[src/rtl/mc_control_unit.sv]
// Multicycle MIPS control FSM with parametrised memory wait states, bne support
// and an exception path for illegal opcodes and arithmetic overflow.
module mc_control_unit #(
    parameter int MEM_WAIT   = 0,
    parameter int STATE_W    = 8,
    parameter int EXC_ON_OVF = 1
) (
    input  logic               Clk,
    input  logic               Reset,
    input  logic [5:0]         Opcode,
    input  logic               Zero,
    input  logic               Overflow,
    output logic               PCWrite,
    output logic               PCWriteCond,
    output logic               BranchNe,
    output logic               IorD,
    output logic               MemRead,
    output logic               MemWrite,
    output logic               MemtoReg,
    output logic               IRWrite,
    output logic               RegWrite,
    output logic               RegDst,
    output logic               EPCWrite,
    output logic [1:0]         PCSource,
    output logic [1:0]         ALUOp,
    output logic [1:0]         ALUSrcB,
    output logic               ALUSrcA,
    output logic [STATE_W-1:0] ControlState_Out
);
    localparam int CNT_W = (MEM_WAIT > 0) ? $clog2(MEM_WAIT + 1) : 1;

    typedef enum logic [3:0] {
        S_FETCH     = 4'd0,
        S_DECODE    = 4'd1,
        S_MEM_ADDR  = 4'd2,
        S_MEM_READ  = 4'd3,
        S_MEM_WB    = 4'd4,
        S_MEM_WRITE = 4'd5,
        S_R_EXEC    = 4'd6,
        S_R_WB      = 4'd7,
        S_BRANCH    = 4'd8,
        S_JUMP      = 4'd9,
        S_ADDI_EXEC = 4'd10,
        S_ADDI_WB   = 4'd11,
        S_EXCEPTION = 4'd12
    } state_t;

    state_t           state_q, state_d;
    logic [CNT_W-1:0] cnt_q, cnt_d;
    logic             last_cyc;
    logic             mem_state;
    logic             ovf_exc;
    logic             unused_zero;

    // Zero only steers the PC-load condition, which the datapath evaluates.
    assign unused_zero = Zero;

    assign last_cyc  = (cnt_q == CNT_W'(MEM_WAIT));
    assign mem_state = (state_q == S_FETCH) || (state_q == S_MEM_READ) ||
                       (state_q == S_MEM_WRITE);
    assign ovf_exc   = Overflow && (EXC_ON_OVF != 0);

    always_ff @(posedge Clk) begin
        if (Reset) begin
            state_q <= S_FETCH;
            cnt_q   <= '0;
        end else begin
            state_q <= state_d;
            cnt_q   <= cnt_d;
        end
    end

    always_comb begin
        state_d = state_q;
        case (state_q)
            S_FETCH:     if (last_cyc) state_d = S_DECODE;
            S_DECODE: begin
                case (Opcode)
                    6'h00:        state_d = S_R_EXEC;
                    6'h23, 6'h2B: state_d = S_MEM_ADDR;
                    6'h04, 6'h05: state_d = S_BRANCH;
                    6'h02:        state_d = S_JUMP;
                    6'h08:        state_d = S_ADDI_EXEC;
                    default:      state_d = S_EXCEPTION;
                endcase
            end
            S_MEM_ADDR:  state_d = (Opcode == 6'h23) ? S_MEM_READ : S_MEM_WRITE;
            S_MEM_READ:  if (last_cyc) state_d = S_MEM_WB;
            S_MEM_WRITE: if (last_cyc) state_d = S_FETCH;
            S_R_EXEC:    state_d = ovf_exc ? S_EXCEPTION : S_R_WB;
            S_ADDI_EXEC: state_d = ovf_exc ? S_EXCEPTION : S_ADDI_WB;
            default:     state_d = S_FETCH;
        endcase
        // Any state change restarts the wait count for the next memory state.
        cnt_d = '0;
        if (mem_state && (state_d == state_q)) cnt_d = cnt_q + 1'b1;
    end

    always_comb begin
        PCWrite     = 1'b0;
        PCWriteCond = 1'b0;
        BranchNe    = 1'b0;
        IorD        = 1'b0;
        MemRead     = 1'b0;
        MemWrite    = 1'b0;
        MemtoReg    = 1'b0;
        IRWrite     = 1'b0;
        RegWrite    = 1'b0;
        RegDst      = 1'b0;
        EPCWrite    = 1'b0;
        PCSource    = 2'b00;
        ALUOp       = 2'b00;
        ALUSrcB     = 2'b00;
        ALUSrcA     = 1'b0;
        case (state_q)
            S_FETCH: begin
                MemRead = 1'b1;
                ALUSrcB = 2'b01;
                IRWrite = last_cyc;
                PCWrite = last_cyc;
            end
            S_DECODE:    ALUSrcB = 2'b11;
            S_MEM_ADDR: begin
                ALUSrcA = 1'b1;
                ALUSrcB = 2'b10;
            end
            S_MEM_READ: begin
                MemRead = 1'b1;
                IorD    = 1'b1;
            end
            S_MEM_WB: begin
                RegWrite = 1'b1;
                MemtoReg = 1'b1;
            end
            S_MEM_WRITE: begin
                MemWrite = 1'b1;
                IorD     = 1'b1;
            end
            S_R_EXEC: begin
                ALUSrcA = 1'b1;
                ALUOp   = 2'b10;
            end
            S_R_WB: begin
                RegWrite = 1'b1;
                RegDst   = 1'b1;
            end
            S_BRANCH: begin
                ALUSrcA     = 1'b1;
                ALUOp       = 2'b01;
                PCWriteCond = 1'b1;
                PCSource    = 2'b01;
                BranchNe    = (Opcode == 6'h05);
            end
            S_JUMP: begin
                PCWrite  = 1'b1;
                PCSource = 2'b10;
            end
            S_ADDI_EXEC: begin
                ALUSrcA = 1'b1;
                ALUSrcB = 2'b10;
            end
            S_ADDI_WB:   RegWrite = 1'b1;
            S_EXCEPTION: begin
                EPCWrite = 1'b1;
                PCWrite  = 1'b1;
                PCSource = 2'b11;
            end
            default: ;
        endcase
    end

    assign ControlState_Out = STATE_W'(state_q);
endmodule
[config.mk]
export PLATFORM = asap7
export DESIGN_NAME = mc_control_unit
export DESIGN_NICKNAME = d
export VERILOG_FILES = /design/src/rtl/mc_control_unit.sv
export SDC_FILE = /design/constraint.sdc
export NUM_CORES = 1
export LEC_CHECK = 0
export BUFFER_PORTS_ARGS = -buffer_cell BUFx2_ASAP7_75t_R
export CORE_UTILIZATION = 51
export CORNER = BC
export DETAILED_ROUTE_END_ITERATION = 8
export HOLD_SLACK_MARGIN = 6.0
export MAX_ROUTING_LAYER = M5
export PLACE_DENSITY = 0.9
export SKIP_CTS_REPAIR_TIMING = 1
export SYNTH_ARGS = -nofsm -noshare
export SYNTH_HDL_FRONTEND = slang
export SYNTH_SLANG_ARGS = --single-unit
[constraint.sdc]
# times in ps, capacitances in fF
create_clock -name Clk -period 220 [get_ports Clk]
set_input_delay 44 -clock Clk [delete_from_list [all_inputs] [get_ports Clk]]
set_output_delay 44 -clock Clk [all_outputs]
set_load 1 [all_outputs]
==> summary.txt, run 1 <==
crit-path max cell delay -> 57 ps
FF+latch area -> 1.47 um^2
insertion delay of the later-clocked pin in the worst-skew pair -> 25 ps
GR Util All Layers -> 0.0840
required time reported for the critical path endpoint -> 176 ps
critical path peak fanout -> 9
TritonCTS clock tree -> done
I/O pins -> 36
startpoint type of the worst setup path -> flop
number of synthesis warnings -> 1
run status -> completed
Clk Tree Root Cell -> BUFx2_ASAP7_75t_R
class of the tightest hold or removal check -> in -> reg
number of nets at the end of the flow -> 142
total standard cell area after synthesis -> 10.1 um^2
crit end category -> primary output
port bufs -> 30
syn avg cell area -> 0.102 um^2
multi-input gate area in the final layout -> 6.84 um^2
slowest stage cell, crit path -> DFFHQNx2_ASAP7_75t_R
via density per instance -> 5.64
number of cells produced by synthesis -> 99
number of distinct library cells after synthesis -> 30
via count of the first global-routing pass -> 879
post-CTS clock slew at the launch and capture registers of the worst setup and hold paths -> 9 ps
DR vias -> 919
detailed-routing iteration count for the pre-antenna-repair pass -> 2
area of the core region -> 18.9 um^2
final weighted congestion in routability-driven placement -> 0.542
clock sink count -> 5
cts bufs inserted -> 3
die area -> 41.6 um^2
count of unresolved DRC violations after routing -> 0
pwr/cell area -> 10,300 nW/um^2
post-synthesis compound-gate area fraction -> 0.224
clock period minus final worst setup slack -> 214 ps
ordered list of cells on the worst path -> BUFx3 > AND2x4 > AND5x1 > BUFx2
overall routed net length -> 214 um
Final Setup Violations -> 0
global-route wire length before repair -> 360 um
most common cell after layout, fill and taps aside -> BUFx2_ASAP7_75t_R
Filler cells -> 113
placed wire-length estimate after detailed placement -> 186 um
Die Wd -> 6.45 um
synthesized-area fraction occupied by xor and xnor cells -> 0.0318
top achievable clock speed -> 4660 MHz
flops & latches, synth -> 5
final count of pins violating max slew -> 0
worst slew margin relative to its limit -> 0.771
adder and majority cell fraction of the synthesized area -> 0
P_leak -> 9.61 nW
RSZ-0062 raised after global routing -> false
final cell count without fillers -> 163
wire length per cell -> 1.31 um
initial standard-cell utilization of the core -> 0.534
Least-Margin Pin Slew -> 73.2 ps
period utilisation layout -> 0.974
area overhead of the layout relative to synthesis -> 30.9%
number of max-cap violations -> 0
antenna cells -> 0
final setup skew -> 0.918 ps
starting DRC count in detailed routing -> 28
IR Drop Worst-Case VDD -> 4.98 mV
worst-case hold slack -> 39.7 ps
post-route total power -> 0.135 mW
category of the most critical setup path -> reg -> out
Setup TNS Final -> 0 ps
highest-count cells in the layout ignoring fill and taps -> BUFx2_ASAP7_75t_R, AND2x2_ASAP7_75t_R, INVx1_ASAP7_75t_R
clock tree buffer depth -> 2
largest family of logic cells by synthesized area -> simple AND/OR/NAND/NOR gates
H-tree lvl count -> 1
placed insts -> 159
final antenna-violating net count -> 0
row count -> 16
final number of hold-violating endpoints -> 0
area share of and/or/nand/nor cells after synthesis -> 0.422
fraction of registers with async set or reset after synthesis -> 0
leading register cell type out of synthesis -> DFFHQNx1_ASAP7_75t_R
maximum number of pins on one net before global-route repair -> 11
share of post-route cells with drive strength above 1 -> 0.595
chip height -> 6.45 um
register area share after synthesis -> 0.145
gr ovfl total -> 0
data arrival at the endpoint of the critical path -> 170 ps
## final timing paths
check	startpoint	to	slack, ps	cells past startpoint
setup reg to reg	state_q[3]	state_q[0]	41	5
setup / recovery	state_q[2]	BranchNe	6	4
hold reg to reg	state_q[0]	state_q[3]	70	2
hold / removal	Reset	state_q[0]	40	3
## synth_stat cells, types with 3 or more instances
master	instances	area, um^2
AO32x1_ASAP7_75t_R	3	0.350
AND2x2_ASAP7_75t_R	11	0.962
INVx1_ASAP7_75t_R	11	0.481
BUFx2_ASAP7_75t_R	5	0.365
NAND2x1_ASAP7_75t_R	3	0.262
AND2x4_ASAP7_75t_R	3	0.437
AO21x1_ASAP7_75t_R	5	0.437
AND3x1_ASAP7_75t_R	8	0.700
DFFHQNx1_ASAP7_75t_R	5	1.46
OA21x2_ASAP7_75t_R	9	0.919
AND4x1_ASAP7_75t_R	3	0.306
BUFx3_ASAP7_75t_R	4	0.350
OR2x2_ASAP7_75t_R	3	0.262
OR3x1_ASAP7_75t_R	6	0.525
## state kept, by name (all words and copies together) (netlist names)
signal / cells
cnt_q: 1
state_q: 4
## logic make-up (layout without fill, tap and decap cells)
logic type                after synthesis  in the layout
other                                   1              5
buffers and inverters                  26             54
xor gates and xnor gates                2              2
AOI/OAI and AO/OA                      21             21
and+or+nand+nor                        44             44
DFF                                     5              5
## power breakdown
part	switching [mW]	internal [mW]	leakage [nW]
combinational	0.0249	0.0326	8.59
clock	0.0132	0.0238	0.174
sequential	0.00430	0.0367	0.848
total	0.0424	0.0930	9.61
## layer usage
| layer | global-route usage | vias to the layer above | wire length [um] |
|---|---|---|---|
| M1 | - | 390 | - |
| M2 | 0.151 | 450 | 88 |
| M3 | 0.130 | 66 | 103 |
| M4 | 0.00404 | 13 | 13 |
| M5 | 0.0259 | 0 | 9 |
| M6 | - | 0 | 0 |
| M7 | - | - | 0 |
## layout make-up
| type | instances | share of cell area |
|---|---|---|
| sequential | 5 | 0.111 |
| timing repair buffer | 35 | 0.203 |
| tap | 32 | 0.0706 |
| clock buffer | 4 | 0.0221 |
| tie | 5 | 0.0166 |
| multi-input combinational | 67 | 0.518 |
| inverter | 15 | 0.0585 |
## per-stage QoR
step                utilization  setup WS [ps]  area (um^2)
finish                    0.699           5.63         13.2
global route              0.699           2.48         13.2
CTS                       0.698          -3.42         13.2
detailed placement        0.683           25.3         12.9
global placement          0.683           26.0         12.9
floorplan                     -           44.8         10.3
## critical path: cells and delay by family (launching register included)
family	cells	cell delay, ps
and+or+nand+nor	2	45
DFF	1	57
buffers and inverters	2	40
Note: power is estimated with default switching activity, not from simulation.
==> run 2, diff against run 1 <==
- CORE_UTILIZATION: 51 -> 49
- CTS_BUF_LIST: not set -> BUFx4_ASAP7_75t_R
- PLACE_DENSITY: 0.9 -> 0.87
- clock period: 220 -> 240 ps (I/O delays scaled with it)
==> run 2 against run 1 <==
Compared with the run above: global-route usage hardly changed; register-to-register slack better by 31 ps; first-iteration DRC count is 21% higher; non-clock buffer count is 1 lower; flip-flop and latch count stayed put; utilization is 1.8 points lower; final area is 0.22% lower; critical path depth is 1 higher; wire length is 1.4% lower; clock skew is 0.15 ps lower; sequential share of layout area hardly changed; largest power group is now the clock network; highest routed layer unchanged.
==> summary.txt, run 2 (synthesis results as in run 1) <==
starting DRC count in detailed routing -> 34 (was 28)
flip-flop count of the largest register, all copies and words added -> 4 (unchanged)
wire length per cell -> 1.30 um (was 1.31 um)
number of logic stages on the critical path including buffering -> 5 (was 4)
worst-case hold slack -> 35.7 ps (was 39.7 ps)
most common cell after layout, fill and taps aside -> BUFx2_ASAP7_75t_R (unchanged)
Comb pwr share -> 0.371 (was 0.424)
final weighted congestion in routability-driven placement -> 0.525 (was 0.542)
port bufs -> 30 (unchanged)
net switching component of the power -> 0.0395 mW (was 0.0424 mW)
area of the core region -> 19.4 um^2 (was 18.9 um^2)
cell internal pwr -> 0.102 mW (was 0.0930 mW)
H-tree lvl count -> 1 (unchanged)
initial standard-cell utilization of the core -> 0.521 (was 0.534)
area overhead of the layout relative to synthesis -> 30.6% (was 30.9%)
worst-case reg-to-reg path depth -> 5 (unchanged)
crit end category -> primary output (unchanged)
startpoint type of the worst setup path -> flop (unchanged)
final cell count without fillers -> 162 (was 163)
critical path peak fanout -> 11 (was 9)
TritonCTS clock tree -> done (unchanged)
final antenna-violating net count -> 0 (unchanged)
register with the most flip-flops -> state_q (unchanged)
clock share of power -> 0.374 (was 0.273)
RSZ-0062 raised after global routing -> false (unchanged)
die area -> 42.7 um^2 (was 41.6 um^2)
Sw Ratio -> 0.280 (was 0.313)
clock sink count -> 5 (unchanged)
run status -> completed (unchanged)
Clk Tree Root Cell -> BUFx4_ASAP7_75t_R (was BUFx2_ASAP7_75t_R)
P_leak -> 9.52 nW (was 9.61 nW)
cts bufs inserted -> 3 (unchanged)
ordered list of cells on the worst path -> NAND2x1 > INVx1 > AND4x1 > OR2x2 > BUFx2 (was BUFx3 > AND2x4 > AND5x1 > BUFx2)
via density per instance -> 5.68 (was 5.64)
crit-path max cell delay -> 57 ps (about the same)
via count of the first global-routing pass -> 900 (was 879)
core occupancy in the finished layout -> 0.681 (was 0.699)
Post-Place Cell Area -> 12.8 um^2 (was 12.9 um^2)
placed insts -> 158 (was 159)
placed wire-length estimate after detailed placement -> 179 um (was 186 um)
chip height -> 6.54 um (was 6.45 um)
Final Setup Violations -> 0 (unchanged)
DR vias -> 920 (was 919)
antenna cells -> 0 (unchanged)
total buffers and inverters traversed by the critical path -> 2 (unchanged)
data arrival at the endpoint of the critical path -> 181 ps (was 170 ps)
top achievable clock speed -> 4360 MHz
worst slew margin relative to its limit -> 0.868 (was 0.771)
insertion delay of the later-clocked pin in the worst-skew pair -> 34 ps (was 25 ps)
detailed-routing iteration count for the pre-antenna-repair pass -> 4 (was 2)
count of unresolved DRC violations after routing -> 0 (unchanged)
largest registers -> state_q x4, cnt_q x1 (unchanged)
row count -> 16 (unchanged)
cell family with the largest share of critical-path delay -> simple AND/OR/NAND/NOR gates (was flip-flops)
class of the tightest hold or removal check -> in -> reg (unchanged)
Least-Margin Pin Slew -> 42.1 ps (was 73.2 ps)
gr ovfl total -> 0 (unchanged)
final number of hold-violating endpoints -> 0 (unchanged)
category of the most critical setup path -> reg -> out (unchanged)
period utilisation layout -> 0.956
Die Wd -> 6.54 um (was 6.45 um)
highest-count cells in the layout ignoring fill and taps -> BUFx2_ASAP7_75t_R, AND2x2_ASAP7_75t_R, INVx1_ASAP7_75t_R (unchanged)
Hold Path Stages -> 3 (unchanged)
IR Drop Worst-Case VDD -> 3.20 mV (was 4.98 mV)
I/O pins -> 36 (unchanged)
overall routed net length -> 211 um (was 214 um)
slowest stage cell, crit path -> DFFHQNx2_ASAP7_75t_R (unchanged)
number of max-cap violations -> 0 (unchanged)
post-CTS clock slew at the launch and capture registers of the worst setup and hold paths -> 8 ps (was 9 ps)
final setup skew -> 0.768 ps (was 0.918 ps)
final count of pins violating max slew -> 0 (unchanged)
share of post-route cells with drive strength above 1 -> 0.592 (was 0.595)
Setup TNS Final -> 0 ps (unchanged)
Reg power frac -> 0.256 (was 0.303)
number of nets at the end of the flow -> 141 (was 142)
global-route wire length before repair -> 359 um (was 360 um)
post-route design area -> 13.2 um^2 (about the same)
GR Util All Layers -> 0.0840 (about the same)
clock period minus final worst setup slack -> 229 ps
clock tree buffer depth -> 2 (unchanged)
pwr/cell area -> 10,700 nW/um^2 (was 10,300 nW/um^2)
required time reported for the critical path endpoint -> 192 ps (was 176 ps)
maximum number of pins on one net before global-route repair -> 18 (was 11)
-- run 2: per-layer routing --
layer | up-vias | GRT usage | wire length [um]
M3 | 61 | 0.130 | 103
M5 | 0 | 0.0297 | 10
M7 | - | - | 0
M2 | 454 | 0.140 | 78
M4 | 17 | 0.0140 | 17
M6 | 0 | - | 0
M1 | 388 | - | -
-- run 2: final timing paths --
path | start | endpoint | slack [ps]
min reg2reg | cnt_q | state_q[2] | 78
min | Reset | state_q[2] | 36
max reg2reg | state_q[0] | state_q[0] | 72
max | state_q[0] | PCWrite | 11
-- run 2: worst register-to-register path, delay by kind of cell (launching register included) --
kind	cells	stage delay, ps
and+or+nand+nor	2	48
DFF	1	57
AOI/OAI and AO/OA	2	34
buffers and inverters	1	21
-- run 2: layout make-up --
cell class	instances	area [um^2]
repair buffers	34	2.54
flip-flops and latches	5	1.47
multi-input cells	67	6.84
inverters	15	0.773
clock buffers	4	0.408
well taps	32	0.933
fillers	134	6.18
tie cells	5	0.219
-- run 2: power groups by stage --
stage / logic, mW / registers [mW] / clock network [mW]
after global placement: 0.0519 / 0.0367 / 0
after floorplan: 0.0416 / 0.0352 / 0
after CTS: 0.0526 / 0.0359 / 0.0530
final: 0.0523 / 0.0361 / 0.0527
after detailed placement: 0.0524 / 0.0367 / 0
after global routing: 0.0548 / 0.0362 / 0.0555
-- run 2: through the flow --
stage | power [mW] | setup WS (ps)
2_1_floorplan | 0.0768 | 60.8
3_3_place_gp | 0.0886 | 37.5
3_5_place_dp | 0.0891 | 36.3
4_1_cts | 0.142 | 1.23
5_1_grt | 0.146 | 2.83
6_report | 0.141 | 10.6
